### config.mk
export PLATFORM = ihp-sg13g2
export DESIGN_NAME = lsu
export DESIGN_NICKNAME = d
export VERILOG_FILES = /design/src/rtl/lsu.sv
export SDC_FILE = /design/constraint.sdc
export NUM_CORES = 1
export LEC_CHECK = 0
export ABC_AREA = 1
export BUFFER_PORTS_ARGS = -buffer_cell sg13g2_buf_2
export CAP_MARGIN = 10
export CORE_ASPECT_RATIO = 1.25
export CORE_MARGIN = 20
export CORE_UTILIZATION = 30
export CTS_BUF_LIST = sg13g2_buf_4
export DETAILED_ROUTE_END_ITERATION = 7
export GPL_TIMING_DRIVEN = 0
export PLACE_DENSITY = 0.56
export SLEW_MARGIN = 10
export SYNTH_ARGS = -nofsm -noshare
export SYNTH_HDL_FRONTEND = slang
export SYNTH_SLANG_ARGS = --single-unit
export TNS_END_PERCENT = 100
### constraint.sdc
create_clock -name clk -period 4.2 [get_ports clk]
set_input_delay 0.63 -clock clk [delete_from_list [all_inputs] [get_ports clk]]
set_output_delay 0.63 -clock clk [all_outputs]
set_load 0.03 [all_outputs]
### src/rtl/lsu.sv
// Load/store unit: single-outstanding requester for a byte-addressed data memory.
// Define LSU_MISALIGN_TRAP_EN to fault misaligned halfword/word accesses.
module lsu #(
  parameter int unsigned MEM_SIZE = 1024
) (
  input  logic        clk,
  input  logic        rst_n,
  input  logic        req_valid,
  output logic        req_ready,
  input  logic        req_store,
  input  logic [2:0]  req_op,
  input  logic [31:0] req_addr,
  input  logic [31:0] req_wdata,
  output logic        resp_valid,
  input  logic        resp_ready,
  output logic [31:0] resp_rdata,
  output logic        resp_fault,
  output logic [31:0] mem_rd_addr,
  input  logic [31:0] mem_rd_data,
  output logic [1:0]  mem_wr,
  output logic [31:0] mem_wr_addr,
  output logic [31:0] mem_wr_data
);

  // state | meaning
  // IDLE  | ready for a request
  // ISSUE | read address or sized write presented to memory
  // WAIT  | memory read data valid, captured into resp_rdata
  // RESP  | response held until resp_ready
  typedef enum logic [1:0] {IDLE, ISSUE, WAIT, RESP} state_t;

  state_t      state;
  logic        store_q;
  logic [2:0]  op_q;
  logic [2:0]  size;
  logic [32:0] end_addr;
  logic        illegal;
  logic        out_of_range;
  logic        misaligned;
  logic        fault;
  logic [31:0] load_ext;

  assign req_ready = (state == IDLE);

  always_comb begin
    case (req_op[1:0])
      2'b00:   size = 3'd1;
      2'b01:   size = 3'd2;
      default: size = 3'd4;
    endcase
    if (req_store) illegal = (req_op > 3'd2);
    else           illegal = (req_op == 3'b011) || (req_op[2:1] == 2'b11);
    // 33-bit sum so addresses near 2^32 cannot wrap into range
    end_addr     = {1'b0, req_addr} + {30'd0, size};
    out_of_range = (end_addr > 33'(MEM_SIZE));
    misaligned   = 1'b0;
`ifdef LSU_MISALIGN_TRAP_EN
    misaligned   = ((req_op[1:0] == 2'b01) && req_addr[0]) ||
                   ((req_op[1:0] == 2'b10) && (req_addr[1:0] != 2'b00));
`endif
    fault = illegal || out_of_range || misaligned;
  end

  always_comb begin
    load_ext = mem_rd_data;
    case (op_q)
      3'b000:  load_ext = {{24{mem_rd_data[7]}}, mem_rd_data[7:0]};
      3'b001:  load_ext = {{16{mem_rd_data[15]}}, mem_rd_data[15:0]};
      3'b100:  load_ext = {24'd0, mem_rd_data[7:0]};
      3'b101:  load_ext = {16'd0, mem_rd_data[15:0]};
      default: load_ext = mem_rd_data;
    endcase
  end

  always_ff @(posedge clk) begin
    if (!rst_n) begin
      state       <= IDLE;
      store_q     <= 1'b0;
      op_q        <= 3'd0;
      resp_valid  <= 1'b0;
      resp_fault  <= 1'b0;
      resp_rdata  <= 32'd0;
      mem_wr      <= 2'd0;
      mem_rd_addr <= 32'd0;
      mem_wr_addr <= 32'd0;
      mem_wr_data <= 32'd0;
    end else begin
      mem_wr <= 2'd0;
      case (state)
        IDLE: begin
          if (req_valid) begin
            store_q    <= req_store;
            op_q       <= req_op;
            resp_rdata <= 32'd0;
            resp_fault <= fault;
            if (fault) begin
              resp_valid <= 1'b1;
              state      <= RESP;
            end else begin
              state <= ISSUE;
              // memory-side registers load here so they are valid throughout ISSUE
              if (req_store) begin
                mem_wr      <= req_op[1:0] + 2'd1;
                mem_wr_addr <= req_addr;
                mem_wr_data <= req_wdata;
              end else begin
                mem_rd_addr <= req_addr;
              end
            end
          end
        end
        ISSUE: begin
          if (store_q) begin
            resp_valid <= 1'b1;
            state      <= RESP;
          end else begin
            state <= WAIT;
          end
        end
        WAIT: begin
          resp_rdata <= load_ext;
          resp_valid <= 1'b1;
          state      <= RESP;
        end
        RESP: begin
          if (resp_ready) begin
            resp_valid <= 1'b0;
            state      <= IDLE;
          end
        end
        default: state <= IDLE;
      endcase
    end
  end

endmodule

Word-level counts from Yosys, hierarchy flattened
Cells that the tools add are included. Widths: inputs -> output; s select.

Flip-flop bits (word level): 138. Input bits: 104. Word-level logic and storage cells: 60.

Add/sub/neg operators: 2. Order comparisons: 2. Equality and inequality tests: 13. Multiplexer cells: 15. Bitwise logic cells: 5. Reduce and logical (&&, ||, !) cells: 13.

Operator list (number): $pmux 32 s4 (1); $pmux 32 s2 (1); $add 32x3->33 (1); $gt 33x11->1 const B (1); $mux 32 (1); $reduce_and 4->1 (3); $pmux 2 s4 (1); $eq 2x2->1 const B (3); $eq 3x3->1 const B (2); $mux 1 (6); $mux 2 (3); $ne 2x2->1 const B (3); $pmux 3 s2 (1); $reduce_and 2->1 (3); $not 1->1 (5); $reduce_or 5->1 (1); $eq 2x1->1 const B (2); $logic_not 2->1 (2); $pmux 1 s4 (1); $eq 3x1->1 const B (1); $eq 3x2->1 const B (1); $gt 3x2->1 const B (1); $logic_not 3->1 (1); $add 2x1->2 const B (1); 3 further kinds (4).

Longest topological paths before layout
Gate-level depths: netlist (run 1).

Word-level depth: 8. Depth in mapped cells: 18. Depth with buffers taken out: 16.

Worst setup path after synthesis (run 1)
OpenSTA, ideal clock, no wires.

Path kind: in2reg. Start: in req_op[1]. End: reg mem_wr_data[0]. Setup time: 0.130 ns. Data arrival time: 1.694 ns. Data required time: 4.070 ns. Slack: 2.376 ns. Stages: 16. Path buffers: 4. Path through: buf_8 nand2_1 o21ai_1 nor3_1 nand2_1 nor2_1 nand2_2 nor2_2 inv_1 nor2_2 nand3_1 buf_8 buf_16 buf_8 nor2_2 nor3_2.

Cells in the longest elaborated chain, start to end: 7. Elaborated cells on any way between the ends: 13. Those cells by class: 1 x add/sub; 2 x order compare; 3 x eq/ne; 2 x mux; 1 x bitwise; 4 x reduce/logical.

Ends and longest elaborated chain: start, declared (line 11) `input logic [2:0] req_op,`; $eq 2x1->1 or $logic_not 2->1 (tied branches) (line 46) `case (req_op[1:0])`; $pmux 3 s2 (line 46); $add 32x3->33 (line 54) `end_addr = {1'b0, req_addr} + {30'd0, size};`; $gt 33x11->1 (line 55) `out_of_range = (end_addr > 33'(MEM_SIZE));`; $logic_or 1x1->1 (*) (line 61) `fault = illegal || out_of_range || misaligned;`; $not 1->1 (no line) (*); $reduce_and 4->1 (no line) (*); end signal, assigned (line 105) `mem_wr_data <= req_wdata;`; end, declared (line 22) `output logic [31:0] mem_wr_data`.

Mark *: on every way between the ends. The rest lies on a longest branch, timed or not. A chain may end at the register's enable or synchronous reset.

Worst setup path in the final report (run 1)
Start: in req_addr[9]. End: reg mem_wr_data[1].

Cells in the longest elaborated chain, start to end: 5.

Ends and longest elaborated chain: start, declared (line 12) `input logic [31:0] req_addr,`; $add 32x3->33 (line 54); $gt 33x11->1 (line 55); $logic_or 1x1->1 (line 61); $not 1->1 (no line); $reduce_and 4->1 (no line).

No other way between the ends.

==> flow_summary.ini, run 1 <==
[setup_path]
path_delay_family = buffers and inverters
crit_type = input pin to flop
timing.critical_path.slowest_cell_delay_ns = 0.29
crit_path_top_delay_cell = sg13g2_buf_1
worst_r2r_endpoint = mem_wr_data[1]$_SDFFE_PN0P_
endpoint_kind = flop
reg2regPathDepth = 12
cp.required_ns = 4.45
timing.reg2reg.setup_slack_ns = 2.24
crit_path_max_fanout = 8
critical_path.most_common_cell = sg13g2_nand2_1
worstSetupStartpointType = input pin
worst_path_cell_trace = buf_2 > nand2_1 > nor2_2 > nand2_2 > nor2_2 > nand2_1 > nand2_1 > nand2_1 > nand2_1 > nand2_1 > inv_1 > nor2_2 > nand3_1 > buf_8 > buf_16 > buf_1 > buf_8 > buf_1 > nor2_2 > nor3_2
cp.buffers_inverters = 7
cp.arrival_ns = 2.51
rr_startpoint = state[0]$_SDFFE_PN0P_

[placement]
hpwl_microns = 25100
final_wtd_congestion = 0.567
port_buffers = 234

[global_routing]
groute.usage.overall = 0.0721
remaining_global_route_overflow = 0
grt_antenna_before_repair = 0
grt_start_max_net_pins = 17
grt_first_pass_wirelength_microns = 45000
first_global_vias = 6060

[timing]
final_period_minus_worst_setup_slack_ns = 2.26
timing.max_slew.rel_slack = 0.862
fin_setup_tns_ns = 0
worst_pin_slew_ns = 0.346
drv_fanout = 1
max_freq_mhz = 442
timing.final.crit_share = 0.539
grt_setup_unrepaired = false
slew_viol_final = 0
clock_skew_ns = 0.0105
hold_viol = 0
min_hold_slack_ns = 0.282
setup_viol = 0

[clock_network]
clock_latency_ns = 0.39
clock_tree_from_tritoncts = done
cts_sinks = 138
htree_levels = 5
post-cts-setup-buffers = 0
clockBufferDepth = 3
cts_resized = 0
cts-buffers-inserted = 49
clockRootBuffer = sg13g2_buf_4
post_cts_hold_buffer_count = 0
clk_transition_reported_paths_ns = 0.04

[final_layout]
drive_above_1_share = 0.320
fin_nets = 1254
diodes = 0
area.growth.synth_to_final_pct = 35.4

[yosys]
synthCells = 685
dominantRegCellSynth = sg13g2_dfrbpq_1
yosysWarningCount = 1
netlist_top_cells_count = sg13g2_dfrbpq_1, sg13g2_nand2_1, sg13g2_nor2_1
netlist.area_leader.share = 0.571
synth.largest_area_cell = sg13g2_dfrbpq_1
number_of_synthesized_register_bits = 138
syn_area_per_cell_sq_um = 17.3
synth.area.top_cells = sg13g2_dfrbpq_1, sg13g2_nand2_1, sg13g2_nor2_1, sg13g2_and3_1, sg13g2_nor3_2
yosysMostFrequentCell = sg13g2_dfrbpq_1
syn_area_sq_um = 11800
synth_cell_types = 32
synth-seq-area-share = 0.571

[floorplan]
core-area_sq_um = 38800
tapCellCount = 0
die_y_microns = 262
die_w_microns = 218
initial_utilization = 0.305
ioPinCount = 237
dieArea_sq_um = 57000
core.rowCount = 58

[drt]
drtAntennaViolNets = 0
detailroute.via_count = 5566
drt-initial-drc-count = 150
via_per_inst = 4.81
length_of_routed_metal3_wiring_microns = 13600
routed_wl_microns = 30900
metal2_length_microns = 16800
wl_per_cell_microns = 26.6
dr.pass1.iters = 4
drc = 0
routed.top_layer = Metal4
metal4RoutedLength_microns = 445

[worst_hold_path]
hold_path_depth = 1
hold_path.class = flop to flop
worstHoldEndpoint = mem_wr_addr[30]$_SDFFE_PN0P_
origin_of_the_worst_min_delay_path = mem_wr_addr[30]$_SDFFE_PN0P_

[power_and_ir_drop]
power.ir.vdd_worst_mv = 6.04
report.power.total_mw = 2.87
power.leakage_nw = 1490
power_density_nw_per_um2 = 179

[run_status]
failed_checks = max-fanout violations
outcome = finished, violations left

[run]
maxCapViolCount = 0
sequential cells by signal, summed over array words and instances (netlist names):
register and count:
mem_rd_addr 32, mem_wr_addr 32, mem_wr_data 32, resp_rdata 32
op_q 3, mem_wr 2, state 2, resp_fault 1
resp_valid 1, store_q 1
layout by cell type (no fill, tap or decap), types with 7 or more instances in the layout:
cell type	n
sg13g2_buf_2	240
sg13g2_dfrbpq_1	138
sg13g2_tiehi	138
sg13g2_nand2_1	97
sg13g2_nor2_1	91
sg13g2_inv_1	69
sg13g2_buf_1	67
sg13g2_buf_4	52
sg13g2_and3_1	44
sg13g2_a21oi_1	37
sg13g2_o21ai_1	30
sg13g2_nor2_2	26
sg13g2_nor3_2	25
sg13g2_nor3_1	21
sg13g2_nand3_1	20
sg13g2_nor2b_1	15
sg13g2_buf_8	9
sg13g2_a22oi_1	8
sg13g2_nand2b_2	8
sg13g2_nand2b_1	7
layout make-up:
class / instances / area, sq um
Timing Repair Buffer: 277 / 2430
Multi-Input combinational cell: 441 / 4140
Clock inverter: 10 / 54.4
Buffer: 44 / 575
Fill cell: 2499 / 22800
Tie cell: 138 / 1000
Sequential cell: 138 / 6760
Inverter: 61 / 347
Clock buffer: 49 / 711
metrics by stage:
step                std cells  cell area [sq um]   util  setup WS (ns)
floorplan                 822              12800      -           2.38
global placement         1056              15000  0.385           1.99
detailed placement       1099              15300  0.393           1.47
CTS                      1158              16000  0.413           1.88
global route             1158              16000  0.413           1.76
finish                   1158              16000  0.413           1.94
kinds of logic after synthesis:
logic type / after synthesis / share of synthesized area
AOI/OAI and AO/OA: 76 / 0.0599
xor gates and xnor gates: 1 / 0.00123
buffers and inverters: 105 / 0.0779
DFF: 138 / 0.571
other: 1 / 0.000613
and+or+nand+nor: 364 / 0.289
where the power goes:
group          switching [mW]  internal, mW
Combinational           0.158        0.0835
Sequential             0.0106          1.82
Clock                   0.363         0.433
layer usage:
metal | vias up | track usage
Metal1 | 3114 | -
Metal2 | 2429 | 0.179
Metal3 | 23 | 0.114
Metal4 | 0 | 0.00293
Metal5 | - | 0
worst max-delay path by stage:
stage                           start                     endpoint  slack (ns)  depth (start not counted)
after detailed placement  req_addr[9]  mem_wr_data[2]$_SDFFE_PN0P_        1.47                         20
after floorplan             req_op[1]  mem_wr_data[0]$_SDFFE_PN0P_        2.38                         16
after global routing      req_addr[9]  mem_wr_data[1]$_SDFFE_PN0P_        1.76                         20
final                     req_addr[9]  mem_wr_data[1]$_SDFFE_PN0P_        1.94                         20
after global placement    req_addr[9]  mem_rd_addr[3]$_SDFFE_PN0P_        1.99                         13
after CTS                 req_addr[9]  mem_wr_data[1]$_SDFFE_PN0P_        1.88                         20
Note: power is estimated with default switching activity, not from simulation.
==> inputs of run 2 (changes only) <==
==> constraint.sdc (replaced) <==
create_clock -name clk -period 2.1 [get_ports clk]
set_input_delay 0.315 -clock clk [delete_from_list [all_inputs] [get_ports clk]]
set_output_delay 0.315 -clock clk [all_outputs]
set_load 0.03 [all_outputs]
==> flow_summary.ini, run 2 (synthesis gave the netlist of run 1 again) <==
[run_status]
outcome = finished, violations left
failed_checks = max-fanout violations

[floorplan]
ioPinCount = 237
core-area_sq_um = 38800
die_w_microns = 218
dieArea_sq_um = 57000
die_y_microns = 262
tapCellCount = 0
initial_utilization = 0.305
core.rowCount = 58

[placement]
port_buffers = 234
hpwl_microns = 25100
placedInstanceArea_sq_um = 15300
final_wtd_congestion = 0.567

[timing]
timing.max_slew.rel_slack = 0.863
grt_setup_unrepaired = false
final_period_minus_worst_setup_slack_ns = 1.85
timing.final.crit_share = 0.882
slew_viol_final = 0
clock_skew_ns = 0.0105
hold_viol = 0
max_freq_mhz = 540
fin_setup_tns_ns = 0
drv_fanout = 1
setup_viol = 0
min_hold_slack_ns = 0.111
worst_pin_slew_ns = 0.344

[power_and_ir_drop]
power.leakage_nw = 1490
power.ir.vdd_worst_mv = 12.1
power_density_nw_per_um2 = 358
report.power.total_mw = 5.73

[clock_network]
clockRootBuffer = sg13g2_buf_4
htree_levels = 5
cts_sinks = 138
cts-buffers-inserted = 49
clock_tree_from_tritoncts = done
post_cts_hold_buffer_count = 0
clk_transition_reported_paths_ns = 0.04
clock_latency_ns = 0.39
clockBufferDepth = 3

[drt]
length_of_routed_metal3_wiring_microns = 13600
drc = 0
metal2_length_microns = 16800
wl_per_cell_microns = 26.6
drtAntennaViolNets = 0
detailroute.via_count = 5566
routed_wl_microns = 30900
drt-initial-drc-count = 150
metal4RoutedLength_microns = 445
dr.pass1.iters = 4
via_per_inst = 4.81

[setup_path]
cp.arrival_ns = 2.11
worst_path_cell_trace = nor2_2 > nand2_1 > buf_1 > nor2_1 > nand3_1 > buf_8 > buf_16 > buf_2 > buf_8 > buf_1 > nor2_2 > nor3_2
crit_path_max_fanout = 8
timing.critical_path.slowest_cell_delay_ns = 0.21
crit_path_top_delay_cell = sg13g2_dfrbpq_1
crit_type = flop to flop
cp.required_ns = 2.35
endpoint_kind = flop
worstSetupStartpointType = flop

[final_layout]
finish.instance_area_sq_um = 16000
multiInputGateArea_sq_um = 4140
diodes = 0
layout.cells.most_common_list = sg13g2_buf_2, sg13g2_dfrbpq_1, sg13g2_tiehi
sequential_cell_area_sq_um = 6760
area.growth.synth_to_final_pct = 35.5
drive_above_1_share = 0.320
most_common_cell_after_layout_fill_and_taps_aside = sg13g2_buf_2
fin_nets = 1254
layout.filler_cells = 2500

[global_routing]
remaining_global_route_overflow = 0
grtUsagemetal3 = 0.114
grt_antenna_before_repair = 0
grt_first_pass_wirelength_microns = 45000
groute.usage.overall = 0.0721
grt_start_max_net_pins = 17
groute.layer.metal4.usage = 0.00293
use_metal2 = 0.179
first_global_vias = 6060
global_route.peak_usage_layer = Metal2

[run]
maxCapViolCount = 0

[worst_hold_path]
hold_path.class = input pin to flop
## run 2: changes by cell type in the layout (fill, tap and decap cells not counted)
cell,previous run,this run
sg13g2_buf_2,240,241
sg13g2_buf_1,67,66
## run 2: metrics by stage
step | instances | util | setup WS [ns]
6_report | 1158 | 0.413 | 0.248
5_1_grt | 1158 | 0.413 | 0.0235
4_1_cts | 1158 | 0.413 | 0.0479
3_5_place_dp | 1099 | 0.393 | -0.319
3_3_place_gp | 1056 | 0.385 | 0.208
2_1_floorplan | 822 | - | 0.591
## run 2: path summary, 6_finish.rpt
kind | start | depth (start not counted) | slack, ns | end
setup reg to reg | state[0]$_SDFFE_PN0P_ | 12 | 0.25 | mem_wr_data[1]$_SDFFE_PN0P_
hold / removal | req_wdata[14] | 3 | 0.11 | mem_wr_data[14]$_SDFFE_PN0P_
setup / recovery | state[0]$_SDFFE_PN0P_ | 12 | 0.25 | mem_wr_data[1]$_SDFFE_PN0P_
hold reg to reg | mem_wr_addr[30]$_SDFFE_PN0P_ | 1 | 0.28 | mem_wr_addr[30]$_SDFFE_PN0P_
## run 2: where the power goes
group / total, mW / switching [mW] / internal [mW]
Combinational: 0.484 / 0.317 / 0.167
Sequential: 3.66 / 0.0211 / 3.64
Clock: 1.59 / 0.727 / 0.865
Total: 5.73 / 1.07 / 4.67
## run 2: worst max-delay path, delay by kind of cell, from the launching register on
family | cells | cell delay [ns]
buffers and inverters | 6 | 0.88
flip-flops | 1 | 0.21
AND/OR/NAND/NOR | 6 | 0.64
## run 2: final cells by class
cell class	count	share of cell area
plain buffers	44	0.0359
clock buffers	49	0.0444
clock inverters	10	0.00340
inverters	61	0.0216
multi-input cells	441	0.259
flip-flops and latches	138	0.422
tie cells	138	0.0625
repair buffers	277	0.152
## run 2: routing by layer
layer,up-vias,share of wire
Metal5,-,0
Metal1,3114,-
Metal4,0,0.014
Metal2,2429,0.55
Metal3,23,0.44
## run 2: timing repair
| item | 4_1_cts | 5_1_grt |
|---|---|---|
| setup buffers | 0 | 0 |
| gates resized for setup | 0 | 1 |
| endpoints found under the setup margin | 0 | 16 |
==> inputs of run 3 (changes only) <==
--- a/config.mk
+++ b/config.mk
@@ -10,11 +10,10 @@
 export CAP_MARGIN = 10
 export CORE_ASPECT_RATIO = 1.25
 export CORE_MARGIN = 20
-export CORE_UTILIZATION = 30
+export CORE_UTILIZATION = 50
 export CTS_BUF_LIST = sg13g2_buf_4
 export DETAILED_ROUTE_END_ITERATION = 7
-export GPL_TIMING_DRIVEN = 0
-export PLACE_DENSITY = 0.56
+export PLACE_DENSITY = 0.84
 export SLEW_MARGIN = 10
 export SYNTH_ARGS = -nofsm -noshare
 export SYNTH_HDL_FRONTEND = slang
==> flow_summary.ini, run 3 (synthesis gave the netlist of run 1 again) <==
[setup_path]
cp.arrival_ns = 1.79
crit_path_max_fanout = 8
endpoint_kind = flop
setup.worst_path.start = req_addr[4]
crit_type = input pin to flop
worstSetupStartpointType = input pin
reg2regPathDepth = 9
cp.required_ns = 2.36
worst_r2r_endpoint = mem_wr_data[13]$_SDFFE_PN0P_
timing.reg2reg.setup_slack_ns = 0.65
cp-endpoint = mem_rd_addr[15]$_SDFFE_PN0P_
rr_startpoint = state[0]$_SDFFE_PN0P_

[drt]
detailroute.via_count = 5588
via_per_inst = 4.92
routed_wl_microns = 26600
drtAntennaViolNets = 0
wl_per_cell_microns = 23.4
drc = 0
drt-initial-drc-count = 229
dr.pass1.iters = 4

[timing]
timing.final.crit_share = 0.729
clock_skew_ns = 0.0128
slew_viol_final = 0
max_freq_mhz = 653
final_period_minus_worst_setup_slack_ns = 1.53
setup_viol = 0
hold_viol = 0
drv_fanout = 1
timing.max_slew.rel_slack = 0.885
grt_setup_unrepaired = false
worst_pin_slew_ns = 0.287
fin_setup_tns_ns = 0

[power_and_ir_drop]
power.ir.vdd_worst_mv = 4.22
report.power.total_mw = 5.66
power.leakage_nw = 530
power_density_nw_per_um2 = 362

[final_layout]
fin_nets = 1232
layout.filler_cells = 1146
area.growth.synth_to_final_pct = 32.2
layout.cells.most_common_list = sg13g2_buf_2, sg13g2_dfrbpq_1, sg13g2_tiehi
most_common_cell_after_layout_fill_and_taps_aside = sg13g2_buf_2
drive_above_1_share = 0.315
diodes = 0
multiInputGateArea_sq_um = 4140
finish.instance_area_sq_um = 15600
sequential_cell_area_sq_um = 6760

[floorplan]
core.rowCount = 44
die_y_microns = 212
ioPinCount = 237
die_w_microns = 178
dieArea_sq_um = 37700
initial_utilization = 0.518
core-area_sq_um = 22800
tapCellCount = 0

[clock_network]
clk_transition_reported_paths_ns = 0.04
post_cts_hold_buffer_count = 0
clockBufferDepth = 3
htree_levels = 5
clockRootBuffer = sg13g2_buf_4
clock_tree_from_tritoncts = done
post-cts-setup-buffers = 0
cts-buffers-inserted = 49
cts_resized = 0
clock_latency_ns = 0.38
cts_sinks = 138

[placement]
placedInstanceArea_sq_um = 14900
hpwl_microns = 21700
final_wtd_congestion = 0.586
port_buffers = 236

[worst_hold_path]
hold_path.class = input pin to flop

[global_routing]
grt_first_pass_wirelength_microns = 40100
grt_antenna_before_repair = 0
remaining_global_route_overflow = 0
groute.usage.overall = 0.0949
first_global_vias = 5943
grt_start_max_net_pins = 17

[run]
maxCapViolCount = 0

[run_status]
outcome = finished, violations left
failed_checks = max-fanout violations
[run 3: cell count changes in the layout (fill, tap and decap cells not counted)]
cell	delta
sg13g2_buf_8	-8
sg13g2_buf_1	-9
sg13g2_buf_4	-3
sg13g2_buf_16	-2
[run 3: metal layers]
layer / GRT usage / wire length [microns] / vias up / share of wire
Metal1: - / - / 3067 / -
Metal2: 0.238 / 14600 / 2461 / 0.55
Metal3: 0.151 / 11800 / 60 / 0.44
Metal4: 0 / 233 / 0 / 0.0088
Metal5: 0 / 0 / - / 0
[run 3: critical path, stage by stage]
cell            delay, ns
sg13g2_buf_2         0.09
sg13g2_nand2_1       0.07
sg13g2_nor2_2        0.07
sg13g2_nand2_2       0.07
sg13g2_nor2_2        0.10
sg13g2_nand4_1       0.12
sg13g2_xnor2_1       0.17
sg13g2_nand3_1       0.15
sg13g2_nor2b_2       0.12
sg13g2_nand2_2       0.13
sg13g2_buf_1         0.15
sg13g2_buf_1         0.15
sg13g2_and3_1        0.10
[run 3: cell type report]
class | instances | area share
multi-input combinational | 441 | 0.265
clock inverter | 10 | 0.00348
inverter | 61 | 0.0222
timing repair buffer | 299 | 0.168
clock buffer | 49 | 0.0455
sequential | 138 | 0.432
tie | 138 | 0.0640
[run 3: per-stage QoR]
step                utilization  hold slack (ns)  cells  setup WS (ns)
floorplan                     -            0.282    822          0.591
global placement          0.652            0.273   1077          0.253
detailed placement        0.652            0.274   1077          0.194
CTS                       0.685            0.102   1136          0.599
global route              0.685           0.0873   1136          0.455
finish                    0.685            0.128   1136          0.568
[run 3: how the worst min path moves through the flow]
stage                                       from  slack (ns)                           end  depth (start not counted)
finish                             req_wdata[31]        0.13  mem_wr_data[31]$_SDFFE_PN0P_                          3
global route                        req_wdata[3]        0.09   mem_wr_data[3]$_SDFFE_PN0P_                          3
CTS                                req_wdata[15]        0.10  mem_wr_data[15]$_SDFFE_PN0P_                          3
detailed placement  mem_wr_addr[16]$_SDFFE_PN0P_        0.27  mem_wr_addr[16]$_SDFFE_PN0P_                          1
global placement    mem_wr_addr[24]$_SDFFE_PN0P_        0.27  mem_wr_addr[24]$_SDFFE_PN0P_                          1
floorplan                   op_q[2]$_SDFFE_PN0P_        0.28          op_q[2]$_SDFFE_PN0P_                          2
[run 3: where the power goes]
part | total [mW] | internal (mW) | switching [mW]
registers | 3.66 | 3.64 | 0.0243
logic | 0.457 | 0.157 | 0.300
clock network | 1.54 | 0.864 | 0.676
